## src/rtl/jk_bank_sequencer.sv

```systemverilog
`timescale 1ns/1ps
// -----------------------------------------------------------------------------
// jk_bank_sequencer
//
// A WIDTH-bit bank of JK cells driven by a small command sequencer. A command
// ({J,K} plus a bit mask) is captured when requested from IDLE. It is then
// applied to all masked bits in one cycle (APPLY) or to one bit per cycle, LSB
// first (SWEEP). Completion is signalled by a one-cycle pulse in DONE.
//
// Handshake: iReq is a level. The requester holds it until it sees oAck high
// and drops it in that same cycle. A request is accepted at a rising edge
// while the FSM is in IDLE. All command inputs, including iReq, are ignored
// from acceptance until the FSM is back in IDLE.
//
// Ports
//   iClk     clock, rising edge only
//   iRst_n   asynchronous active-low reset
//   iClr     synchronous clear/abort, highest synchronous priority
//   iReq     command request (level, held until oAck)
//   iCmd     {J,K}: 00 hold, 01 clear, 10 set, 11 toggle
//   iMask    bits the command applies to (1 = affected)
//   iSweep   0 = all masked bits at once, 1 = one bit per cycle, LSB first
//   oQ       current JK bank state
//   oBusy    high in every state except IDLE (registered)
//   oAck     one-cycle completion pulse (registered)
//   oState   FSM state for debug/observation (0 IDLE, 1 APPLY, 2 SWEEP, 3 DONE)
// -----------------------------------------------------------------------------
module jk_bank_sequencer #(
    parameter int WIDTH = 8
) (
    input  logic             iClk,
    input  logic             iRst_n,
    input  logic             iClr,
    input  logic             iReq,
    input  logic [1:0]       iCmd,
    input  logic [WIDTH-1:0] iMask,
    input  logic             iSweep,
    output logic [WIDTH-1:0] oQ,
    output logic             oBusy,
    output logic             oAck,
    output logic [1:0]       oState
);

    localparam int IDXW = $clog2(WIDTH);
    localparam logic [IDXW-1:0] LAST_IDX = IDXW'(WIDTH - 1);

    typedef enum logic [1:0] {
        IDLE  = 2'd0,
        APPLY = 2'd1,
        SWEEP = 2'd2,
        DONE  = 2'd3
    } state_t;

    state_t            state, state_nxt;
    logic [WIDTH-1:0]  q, q_nxt;
    logic [IDXW-1:0]   idx, idx_nxt;
    logic [1:0]        cmd_q;
    logic [WIDTH-1:0]  mask_q;
    logic              capture;
    logic [WIDTH-1:0]  apply_mask;
    logic              busy_q, ack_q;

    // The apply mode is not kept in a separate register: once captured, it is
    // fully encoded by whether the FSM sits in APPLY or SWEEP.
    always_comb begin
        state_nxt  = state;
        idx_nxt    = idx;
        capture    = 1'b0;
        apply_mask = '0;
        q_nxt      = q;

        case (state)
            IDLE: begin
                if (iReq) begin
                    capture   = 1'b1;
                    idx_nxt   = '0;
                    state_nxt = iSweep ? SWEEP : APPLY;
                end
            end
            APPLY: begin
                apply_mask = mask_q;
                state_nxt  = DONE;
            end
            SWEEP: begin
                // Only the current index may change; masked-off bits still
                // consume their cycle so the sweep length is always WIDTH.
                for (int i = 0; i < WIDTH; i++) begin
                    apply_mask[i] = mask_q[i] && (idx == IDXW'(i));
                end
                if (idx == LAST_IDX) begin
                    idx_nxt   = '0;
                    state_nxt = DONE;
                end else begin
                    idx_nxt = idx + 1'b1;
                end
            end
            DONE: begin
                state_nxt = IDLE;
            end
            default: begin
                state_nxt = IDLE;
            end
        endcase

        // JK rule per selected cell.
        for (int i = 0; i < WIDTH; i++) begin
            if (apply_mask[i]) begin
                case (cmd_q)
                    2'b01:   q_nxt[i] = 1'b0;
                    2'b10:   q_nxt[i] = 1'b1;
                    2'b11:   q_nxt[i] = ~q[i];
                    default: q_nxt[i] = q[i];
                endcase
            end
        end

        // Clear overrides everything, including a same-cycle request in IDLE.
        if (iClr) begin
            state_nxt = IDLE;
            idx_nxt   = '0;
            q_nxt     = '0;
            capture   = 1'b0;
        end
    end

    always_ff @(posedge iClk or negedge iRst_n) begin
        if (!iRst_n) begin
            state  <= IDLE;
            q      <= '0;
            idx    <= '0;
            cmd_q  <= '0;
            mask_q <= '0;
            busy_q <= 1'b0;
            ack_q  <= 1'b0;
        end else begin
            state <= state_nxt;
            q     <= q_nxt;
            idx   <= idx_nxt;
            if (iClr) begin
                cmd_q  <= '0;
                mask_q <= '0;
            end else if (capture) begin
                cmd_q  <= iCmd;
                mask_q <= iMask;
            end
            // Registered from the next state so both flags line up with the
            // state they describe and never glitch.
            busy_q <= (state_nxt != IDLE);
            ack_q  <= (state_nxt == DONE);
        end
    end

    assign oQ     = q;
    assign oBusy  = busy_q;
    assign oAck   = ack_q;
    assign oState = state;

endmodule

```

## config.mk

```make
export PLATFORM = asap7
export DESIGN_NAME = jk_bank_sequencer
export DESIGN_NICKNAME = d
export VERILOG_FILES = /design/src/rtl/jk_bank_sequencer.sv
export SDC_FILE = /design/constraint.sdc
export NUM_CORES = 1
export LEC_CHECK = 0
export ABC_AREA = 1
export ABC_CLOCK_PERIOD_IN_PS = 329
export CELL_PAD_IN_SITES_DETAIL_PLACEMENT = 0
export CELL_PAD_IN_SITES_GLOBAL_PLACEMENT = 2
export CORE_MARGIN = 1
export CORE_UTILIZATION = 37
export CORNER = WC
export DETAILED_ROUTE_END_ITERATION = 16
export DONT_BUFFER_PORTS = 1
export GPL_TIMING_DRIVEN = 0
export PLACE_DENSITY = 0.81
export SYNTH_ARGS = -nofsm -noshare
export SYNTH_HDL_FRONTEND = slang
export SYNTH_SLANG_ARGS = --single-unit
```

## constraint.sdc

```tcl
# times in ps, capacitances in fF
create_clock -name iClk -period 329 [get_ports iClk]
set_input_delay 65.8 -clock iClk [delete_from_list [all_inputs] [get_ports iClk]]
set_output_delay 65.8 -clock iClk [all_outputs]
set_load 1 [all_outputs]
```

Word level (Yosys, flattened, before mapping)

Index checks and enable logic that the tools add are counted.

Input port bits: 15
Output and inout bits: 12
Word-level logic and storage cells: 103
Register bits: 25

Equal/unequal tests: 15
Add/sub/neg operators: 1
Bitwise operators: 8
Multiplexer cells: 34
Reduce and logical (&&, ||, !) cells: 31

Operators by type and width:

| cell                                          | count |
|---|---|
| two-way mux 8 bit                             | 3 |
| case mux 1 bit (3 select lines)               | 8 |
| nonzero test 2 bit                            | 10 |
| AND reduction 2 bit                           | 9 |
| case mux 8 bit (2 select lines)               | 1 |
| == test 3 bit, second input constant          | 4 |
| two-way mux 2 bit                             | 6 |
| two-way mux 1 bit                             | 11 |
| == test 2 bit, second input constant          | 5 |
| two-way mux 3 bit                             | 3 |
| logical AND 1 bit                             | 8 |
| NOT 1 bit                                     | 8 |
| case mux 2 bit (4 select lines)               | 1 |
| == test 3 x 2 -> 1 bit, second input constant | 2 |
| case mux 3 bit (2 select lines)               | 1 |
| == test 2 x 1 -> 1 bit, second input constant | 2 |
| nonzero test 4 bit                            | 1 |
| adder 3 x 1 -> 3 bit, second input constant   | 1 |
| == test 3 x 1 -> 1 bit, second input constant | 1 |
| zero test 3 bit                               | 1 |
| != test 3 bit, second input constant          | 1 |
| nonzero test 3 bit                            | 1 |
| zero test 2 bit                               | 1 |

Longest topological paths before layout

Gate-level depths: netlist of the first run.

Word-level depth: 5
Mapped depth: 8
Depth with buffers taken out: 7

Worst setup path after synthesis of the first run

Ideal clock, no wire load.

Path kind: register to register
Start point: register state[1], in the netlist oState[1]
End point: register q[0], in the netlist oQ[0]
Buffers on the path: 1
Arrival time: 286.2 ps
Period minus slack after synthesis: 322.1 ps
Required time: 293.2 ps
Library setup time: 35.8 ps
Cell stages (with the launch flop): 9
Path slack: 6.9 ps
Cell sequence: DFFASRHQNx1 > BUFx12f > INVx11 > NOR2x2 > INVx6 > OAI21x1 > NAND2x1 > NAND2x1 > NAND2x2

Longest elaborated chain between the ends: 4
Elaborated cells between the ends (all ways): 5
Those cells by class: eq/ne (2); mux (1); reduce/logical (2)

Ends and longest elaborated chain:

| what                                                    | RTL line | RTL |
|---|---|---|
| start, declared                                         | 54       | `state_t state, state_nxt;` |
| start signal, assigned                                  | 136      | `state <= state_nxt;` |
| == test 2 bit or == test 2 x 1 -> 1 bit (tied branches) | 72       | `case (state)` |
| case mux 8 bit (2 select lines) *                       | 72       |  |
| nonzero test 2 bit (no source line) *                   | --       |  |
| AND reduction 2 bit (no source line) *                  | --       |  |
| end signal, assigned                                    | 137      | `q <= q_nxt;` |
| end, declared                                           | 55       | `logic [WIDTH-1:0] q, q_nxt;` |

Mark *: on every way between the ends. The rest lies on a longest branch, timed or not.
A chain may end at the register's enable or synchronous reset.

Worst setup path in the final report of the first run

Ends and elaborated chain as after synthesis.

==> results of run 1 <==
critical path, stage by stage, from the launching register on:
cell and delay, ps:
DFFASRHQNx1 108, BUFx12 52, INVx11 14, NOR2x2 25
INVx6 20, OAI21x1 25, NAND2x1 27, NAND2x1 23
NAND2x2 17
layout make-up:
| class | instances | area [um^2] | area share, % |
|---|---|---|---|
| tie | 25 | 1.09 | 3.86 |
| multi-input combinational | 100 | 11.1 | 39.0 |
| timing repair buffer | 27 | 2.00 | 7.05 |
| clock buffer | 3 | 0.219 | 0.772 |
| sequential | 25 | 9.48 | 33.4 |
| clock inverter | 1 | 0.0875 | 0.309 |
| tap | 58 | 1.69 | 5.97 |
| inverter | 41 | 2.07 | 7.30 |
| buffer | 4 | 0.656 | 2.31 |
synthesized netlist by cell type (all sizes together) (4+ instances only):
cell       count
OA21          12
OAI21         13
NOR2          18
BUF            4
AO21           8
NAND3          4
DFFASRHQN     25
INV           41
AND2           6
AOI21         11
AO22          10
NAND2         14
worst paths after layout:
| kind | end | depth (start not counted) | slack (ps) | start |
|---|---|---|---|---|
| setup / recovery | oQ[0] | 8 | -5 | oState[1] |
| hold / removal | idx[1] | 1 | 0.4 | iRst_n |
| setup reg to reg | oQ[0] | 8 | -5 | oState[1] |
| hold reg to reg | mask_q[2] | 2 | 101 | mask_q[2] |
| max in group asynchronous | mask_q[4] | 1 | 282 | iRst_n |
| min in group iClk | mask_q[5] | 2 | 4 | iMask[5] |
flip-flops by register name, summed over array words and instances (netlist names):
name	count
mask_q	8
oState	2
oQ	8
oAck	1
idx	3
oBusy	1
cmd_q	2
timing repair:
action | CTS | global route
setup buffers | 4 | 4
pin swaps | 1 | 1
hold buffers | 19 | 0
endpoints found under the hold margin | 38 | 0
endpoints found under the setup margin | 14 | 10
gates resized for setup | 2 | 1
metal layers:
layer | up-vias | wire [um]
M3 | 78 | 205
M4 | 19 | 38
M2 | 849 | 163
M1 | 623 | -
M5 | 0 | 14
M6 | 0 | 0
M7 | - | 0
kinds of logic (layout without fill, tap and decap cells):
kind of cell	count (synthesis)	in the layout	synth area share, %
buffers and inverters	45	76	11.8
AND/OR/NAND/NOR	46	46	20.7
flip-flops	25	25	40.8
other	1	25	0.188
AO/OA/AOI/OAI	54	54	26.6
per-stage QoR:
stage | TNS [ps] | utilization [%] | hold WS [ps] | cell area (um^2) | setup slack [ps]
after floorplan | 0 | - | 37.6 | 24.3 | 6.91
after global placement | -25.5 | 42.1 | 38.5 | 26.0 | -5.66
after detailed placement | -43.3 | 42.1 | 38.5 | 26.0 | -10.4
after CTS | -6.95 | 45.4 | 2.77 | 28.0 | -5.28
after global routing | -58.6 | 45.9 | 1.53 | 28.3 | -13.9
final | -6.20 | 45.9 | 0.400 | 28.3 | -5.35
where the power goes:
| group | internal, mW | total [mW] | switching (mW) |
|---|---|---|---|
| logic | 0.0211 | 0.0509 | 0.0296 |
| registers | 0.0504 | 0.0537 | 0.00326 |
| clock network | 0.00880 | 0.0323 | 0.0235 |
==> run summary, run 1 <==
Least-Margin Pin Slew: 168 ps
RSZ-0062 raised after global routing: yes
WP data arrival: 390 ps
routed wire length: 422 um
Mean Syn Cell Area: 0.136 um^2
most frequent cells in the layout: 37 x INVx1, 29 x BUFx2, 25 x DFFASRHQNx1, 25 x TIEHIx1, 16 x NOR2x1
DRT antenna net count: 0
Max IR drop VDD: 1.39 mV
Async SR Flop Fraction: 100%
Layout area overhead: 21.9%
total power: 137 uW
IO Pins: 27
Root Driver: BUFx2
Setup violations, final: 2
LEAKAGE: 291 nW
Worst-path clk slew: 77 ps
Seq cells post-synth: 25
Pins Over Slew Limit: 0
Vias/cell: 5.52
GR Overflow Total: 0
Inst Count DP: 253
Worst-Skew Late Latency: 80 ps
failing checks: negative setup slack
per-cell routed wire length: 1.49 um
Non-Filler Instances: 284
data required time of the critical path: 385 ps
Global Route Usage Sum: 5.68%
most common cell after layout, fill and taps aside: INVx1
dpl hpwl: 321 um
Pre-antenna DRT Iters: 4
ANT cells: 0
Cells after Synth: 171
clock sink count: 25
Tmin final: 334 ps
Final #Nets: 242
Worst slew margin: 47.5%
synth warn: 1
Worst setup EP type: register
Cell Area, Synth: 23.3 um^2
Chip Height: 9.93 um
fraction of layout cells with a size suffix above 1: 31.9%
Via Count: 1569
post-synthesis cell type count: 24
largest net degree at the start of global routing: 26
Max-cap violations: 0
worst hold path type: input port to async pin
M3 Use GR: 11.4%
Longest Clk Path Bufs: 2
Post-synth top flop: DFFASRHQNx1
DR iter-0 viols: 20
crit path kind: register to register
Starting Density: 37.7%
achievable frequency: 2990 MHz
post-synth top area cell: DFFASRHQNx1
status: finished with violations
I/O Buffers: 0
CP startpoint kind: register
Hold Vio Cnt, Final: 0
first-pass GRT wire length: 715 um
fillers: 334
final setup margin: -5.35 ps
largest cells by area after synthesis: DFFASRHQNx1 41%, INVx1 7.1%, OAI21x1 6.5%, NOR2x1 6.4%, AO22x2 6.3%
Final period util: 102%
grt M4 use: 2.15%
CORE AREA: 61.7 um^2
Std-Cell Rows: 29
final routed DRC violation total: 0
Seq/Total Area, Yosys: 40.8%
CP Max Fanout: 5
clk_skew: 11.2 ps
vias in the first global route: 1524
H-tree depth: 1
Die ar.: 98.5 um^2
Pwr Density: 4830 nW/um^2
Most Used Layer, Global Route: M2
Final Wtd Congestion: 0.536
M2 Use GR: 12.3%
CTS tree: done
Yosys top cell area share: 40.8%
Num CTS Buffers: 3
die width: 9.93 um
(Power assumes the default switching activity.)
==> inputs of run 2 (changes only) <==
--- a/config.mk
+++ b/config.mk
@@ -16,6 +16,7 @@
 export DONT_BUFFER_PORTS = 1
 export GPL_TIMING_DRIVEN = 0
 export PLACE_DENSITY = 0.81
+export SKIP_CTS_REPAIR_TIMING = 1
 export SYNTH_ARGS = -nofsm -noshare
 export SYNTH_HDL_FRONTEND = slang
 export SYNTH_SLANG_ARGS = --single-unit
==> run 2 against run 1 <==
Net effect:
- the flow finishes with violations (negative hold slack, negative setup slack)
- total power increased by 1.4%
- die area stayed put
- cell count unchanged
- combinational power increased by 4.7%
- cell area is 0.46% higher
- fmax grew 0.19%
- largest cell class unchanged
==> run summary, run 2 (synthesized netlist as in run 1, its figures left out) <==
status: finished with violations
failing checks: negative hold slack, negative setup slack
Final #Nets: 242
Worst-Skew Late Latency: 80 ps
worst stage delay on the critical path: 106 ps
final routed DRC violation total: 0
Worst slew margin: 47.2%
Setup violations, final: 1
FF/Latch Area: 9.48 um^2
CP Max Fanout: 5
Worst-path clk slew: 78 ps
most frequent cells in the layout: 37 x INVx1, 28 x BUFx2, 25 x DFFASRHQNx1, 25 x TIEHIx1, 15 x NOR2x1
CORE AREA: 61.7 um^2
area used by multi-input combinational logic: 11.1 um^2
setup TNS: -4.70 ps
die width: 9.93 um
final setup margin: -4.70 ps
most common cell after layout, fill and taps aside: INVx1
CP startpoint kind: register
fillers: 332
Tmin final: 334 ps
Layout area overhead: 22.4%
per-cell routed wire length: 1.47 um
M2 wire length: 172 um
RSZ-0062 raised after global routing: yes
Die ar.: 98.5 um^2
design area: 28.5 um^2
Min Hold Slack: -0.425 ps
Max IR drop VDD: 1.48 mV
largest net degree at the start of global routing: 26
worst hold path type: input port to async pin
Final Wtd Congestion: 0.536
Pwr Density: 4880 nW/um^2
total power: 139 uW
clock sink count: 25
Root Driver: BUFx2
Worst setup EP type: register
H-tree depth: 1
GR Overflow Total: 0
CTS tree: done
chain of cells forming the critical path: BUFx12, INVx11, NOR2x2, INVx6, OAI21x1, NAND2x1, NAND2x1, NAND2x2
DRT antenna net count: 0
Pins Over Slew Limit: 0
ANT cells: 0
Crit path max-delay family: flip-flops
Least-Margin Pin Slew: 169 ps
Hold Vio Cnt, Final: 4
DR iter-0 viols: 13
routed wl M3: 201 um
fraction of layout cells with a size suffix above 1: 32.3%
Max-cap violations: 0
Final period util: 101%
first-pass GRT wire length: 674 um
data required time of the critical path: 386 ps
routed wire length: 418 um
Via Count: 1572
IO Pins: 27
most used cell, CP: NAND2x1
Longest Clk Path Bufs: 2
Vias/cell: 5.54
slowest cell on the critical path: DFFASRHQNx1
Chip Height: 9.93 um
Pre-antenna DRT Iters: 3
Starting Density: 37.7%
M4 Routed Length: 30 um
WP data arrival: 391 ps
Std-Cell Rows: 29
crit path kind: register to register
achievable frequency: 3000 MHz
vias in the first global route: 1379
LEAKAGE: 296 nW
I/O Buffers: 0
Global Route Usage Sum: 5.34%
CP bufs+invs: 3
Cell Area, Placed: 26.0 um^2
worst slack, placed: -10.4 ps
dpl hpwl: 321 um
Num CTS Buffers: 3
clk_skew: 11.5 ps
[run 2: changes by cell type in the layout (fill, tap and decap cells not counted)]
cell,delta
BUFx6f,+1
NOR2x1,-1
BUFx2,-1
NOR2x2,+1
[run 2: metal layers]
layer / global-route usage (%) / share of wire [%] / vias up
M1: - / - / 623
M2: 12.1 / 41 / 864
M3: 10.2 / 48 / 68
M4: 2.07 / 7.2 / 17
M5: 1.81 / 3.1 / 0
M6: 0 / 0 / 0
M7: 0 / 0 / -
[run 2: worst paths after layout]
check	startpoint	end	slack (ps)	cells after the start
worst min-delay path	iRst_n	idx[1]	-0.4	1
worst min register to register	mask_q[3]	mask_q[3]	101	2
worst max register to register	oState[1]	oQ[0]	-5	8
worst max-delay path	oState[1]	oQ[0]	-5	8
min in group iClk	iMask[5]	mask_q[5]	5	2
max in group asynchronous	iRst_n	mask_q[7]	281	1
[run 2: area by class of cell]
class / instances / share of cell area (%)
flip-flops and latches: 25 / 33.3
multi-input cells: 100 / 39.0
tie cells: 25 / 3.84
well taps: 58 / 5.94
inverters: 41 / 7.27
clock inverters: 1 / 0.307
plain buffers: 4 / 2.30
repair buffers: 27 / 7.27
clock buffers: 3 / 0.768
[run 2: power breakdown]
part	internal [mW]	switching, mW
registers	0.0504	0.00263
clock network	0.00879	0.0236
logic	0.0223	0.0308
[run 2: metrics by stage]
stage	cells	hold WS (ps)	utilization, %
2_1_floorplan	195	37.6	-
3_3_place_gp	253	38.5	42.1
3_5_place_dp	253	38.5	42.1
4_1_cts	257	-64.8	42.6
5_1_grt	284	0.867	46.1
6_report	284	-0.425	46.1
[run 2: worst register-to-register path, delay by kind of cell, from the launching register on]
kind | cells | stage delay (ps)
AO/OA/AOI/OAI | 1 | 26
buffers and inverters | 3 | 88
flip-flops | 1 | 106
AND/OR/NAND/NOR | 4 | 95
==> inputs of run 3 (changes only) <==
--- a/config.mk
+++ b/config.mk
@@ -5,17 +5,17 @@
 export SDC_FILE = /design/constraint.sdc
 export NUM_CORES = 1
 export LEC_CHECK = 0
-export ABC_AREA = 1
+export ABC_AREA = 0
 export ABC_CLOCK_PERIOD_IN_PS = 329
 export CELL_PAD_IN_SITES_DETAIL_PLACEMENT = 0
 export CELL_PAD_IN_SITES_GLOBAL_PLACEMENT = 2
 export CORE_MARGIN = 1
-export CORE_UTILIZATION = 37
+export CORE_UTILIZATION = 36
 export CORNER = WC
 export DETAILED_ROUTE_END_ITERATION = 16
 export DONT_BUFFER_PORTS = 1
 export GPL_TIMING_DRIVEN = 0
-export PLACE_DENSITY = 0.81
+export PLACE_DENSITY = 0.8
 export SKIP_CTS_REPAIR_TIMING = 1
 export SYNTH_ARGS = -nofsm -noshare
 export SYNTH_HDL_FRONTEND = slang
==> run 3 against run 2 <==
Net effect:
- the run ends with negative setup slack unresolved
- hold slack improved by 4.3 ps
- utilization fell by 1.6 points
- first-iteration DRC count rose to 3.5 times the previous value
- wire length rose by 12%
- total power fell by 9.4%
- worst setup slack got worse by 6.5 ps
- clock power fell by 4%
- register-to-register slack got worse by 6 ps
- synthesized area fell by 3.9%
- critical path type unchanged
==> run summary, run 3 <==
Non-Filler Instances: 255
die width: 9.88 um
Worst setup EP type: register
vias in the first global route: 1461
routed wl M3: 230 um
status: finished with violations
CP bufs+invs: 2
Pins Over Slew Limit: 0
most used cell, CP: OR4x1
Root Driver: BUFx2
Num CTS Buffers: 3
chain of cells forming the critical path: BUFx12, INVx8, OR4x1, OR4x1, AO32x1
worst stage delay on the critical path: 100 ps
Adder-Cell Fraction of Synth Area: 0%
ANT cells: 0
FF-to-FF Start: oState[0]
grt M4 use: 2.07%
Tmin final: 340 ps
Post-synth top flop: DFFASRHQNx1
P_sw: 46.4 uW
Inst Count DP: 251
achievable frequency: 2940 MHz
CP Max Fanout: 6
Seq pwr share: 43.5%
Pwr Density: 4780 nW/um^2
largest net degree at the start of global routing: 26
Compound-Gate Fraction of Synth Area: 20.0%
M2 wire length: 187 um
Longest Clk Path Bufs: 2
Critical R2R Capture: oQ[2]
clock sink count: 25
Clock power frac: 24.7%
Global Route Usage Sum: 5.96%
Layout area overhead: 17.8%
main combinational cell family by area after synthesis: simple AND/OR/NAND/NOR gates
Yosys top cell area share: 42.4%
r2r setup slk: -11 ps
per-cell routed wire length: 1.84 um
Seq/Total Area, Yosys: 42.4%
data required time of the critical path: 405 ps
Starting Density: 37.8%
Worst-Skew Late Latency: 75 ps
Hold Vio Cnt, Final: 0
post-synth top area cell: DFFASRHQNx1
Seq cells post-synth: 25
CORE AREA: 59.2 um^2
routed wire length: 469 um
dpl hpwl: 344 um
Worst slew margin: 43.1%
Chip Height: 9.88 um
Post-synth top cells: 25 x DFFASRHQNx1, 23 x INVx1, 18 x BUFx2
Die ar.: 97.6 um^2
DR iter-0 viols: 46
total power: 126 uW
CTS tree: done
Crit path max-delay family: simple AND/OR/NAND/NOR gates
final routed DRC violation total: 0
largest cells by area after synthesis: DFFASRHQNx1 42%, OA211x2 6.3%, BUFx2 5.9%, NAND2x1 5.5%, INVx1 4.5%
Cell Area, Placed: 25.1 um^2
most numerous cell in the Yosys netlist: DFFASRHQNx1
post-synthesis cell type count: 26
Least-Margin Pin Slew: 182 ps
Max-cap violations: 0
H-tree depth: 1
crit path kind: register to register
I/O Buffers: 0
Final #Nets: 215
Worst Reg-to-Reg Cells: 5
most frequent cells in the layout: 25 x DFFASRHQNx1, 25 x TIEHIx1, 22 x INVx1
RSZ-0062 raised after global routing: yes
M3 Use GR: 11.4%
final setup margin: -11.2 ps
sw frac: 36.9%
Async SR Flop Fraction: 100%
slowest cell on the critical path: DFFASRHQNx1
fraction of layout cells with a size suffix above 1: 35.2%
first-pass GRT wire length: 735 um
Final period util: 103%
Std-Cell Rows: 28
design area: 26.3 um^2
failing checks: negative setup slack
IO Pins: 27
setup TNS: -47.6 ps
XOR/XNOR Fraction of Synth Area: 0%
M4 Routed Length: 36 um
Simple-Gate Fraction of Synth Area: 22.2%
Min Hold Slack: 3.89 ps
Pre-antenna DRT Iters: 3
M2 Use GR: 13.6%
worst hold path type: input port to async pin
Vias/cell: 6.31
Worst-path clk slew: 65 ps
Max IR drop VDD: 1.13 mV
internal power: 79.1 uW
Final Wtd Congestion: 0.493
WP data arrival: 417 ps
DRT antenna net count: 0
Cell Area, Synth: 22.4 um^2
combinational share of power: 31.8%
Cells after Synth: 171
clk_skew: 7.48 ps
Setup violations, final: 7
CP startpoint kind: register
LEAKAGE: 256 nW
Mean Syn Cell Area: 0.131 um^2
Via Count: 1608
synth warn: 1
GR Overflow Total: 0
Most Used Layer, Global Route: M2
## run 3: changes by cell type after synthesis, sizes merged, moves of 8 or more
| cell | before | now |
|---|---|---|
| OAI21 | 13 | 1 |
| BUF | 4 | 25 |
| INV | 41 | 25 |
| OA21 | 12 | 2 |
| OA211 | 0 | 12 |
| AO32 | 0 | 8 |
| AOI21 | 11 | 0 |
| NOR2 | 18 | 6 |
| AO22 | 10 | 1 |
| AND3 | 1 | 10 |
## run 3: worst reg2reg max path: cells and delay by family (launching register included)
family | cells | stage delay [ps]
AOI/OAI and AO/OA | 1 | 49
buffers and inverters | 2 | 58
DFF | 1 | 100
and+or+nand+nor | 2 | 136
## run 3: cell type report
cell class                 instances  area, um^2
sequential                        25        9.48
timing repair buffer              17        1.52
tap                               56        1.63
fill                             311        32.9
clock buffer                       4       0.292
buffer                             8        1.09
tie                               25        1.09
inverter                          25        1.24
multi-input combinational         95        9.99
## run 3: worst max-delay path by stage
stage / start / endpoint / slack [ps] / cells after the start
6_report: oState[0] / oQ[2] / -11 / 5
2_1_floorplan: oState[0] / oQ[2] / -12 / 6
3_5_place_dp: oState[0] / oQ[2] / -26 / 6
3_3_place_gp: oState[0] / oQ[2] / -25 / 6
4_1_cts: oState[0] / oQ[2] / -34 / 6
5_1_grt: oState[0] / oQ[2] / -23 / 5
## run 3: cells by family (layout without fill, tap and decap cells)
group	count (synthesis)	in the layout
compound gates	40	40
buf+inv	50	54
flops	25	25
other cells	1	25
simple gates	55	55
## run 3: through the flow
stage	utilization (%)	setup slack [ps]
floorplan	-	-11.8
detailed placement	42.4	-26.3
global placement	42.4	-25.3
global route	44.5	-23.2
CTS	42.9	-34.5
finish	44.5	-11.2
## run 3: power groups by stage
stage | Sequential, mW | Clock (mW) | Combinational (mW)
final | 0.0547 | 0.0311 | 0.0400
after global routing | 0.0550 | 0.0335 | 0.0421
after CTS | 0.0543 | 0.0318 | 0.0329
after detailed placement | 0.0558 | 0 | 0.0328
after global placement | 0.0558 | 0 | 0.0325
after floorplan | 0.0549 | 0 | 0.0298
## run 3: metal layers
metal / vias up / share of wire, %
M3: 92 / 49
M7: - / 0
M5: 0 / 3.4
M1: 601 / -
M6: 0 / 0
M4: 19 / 7.7
M2: 896 / 40
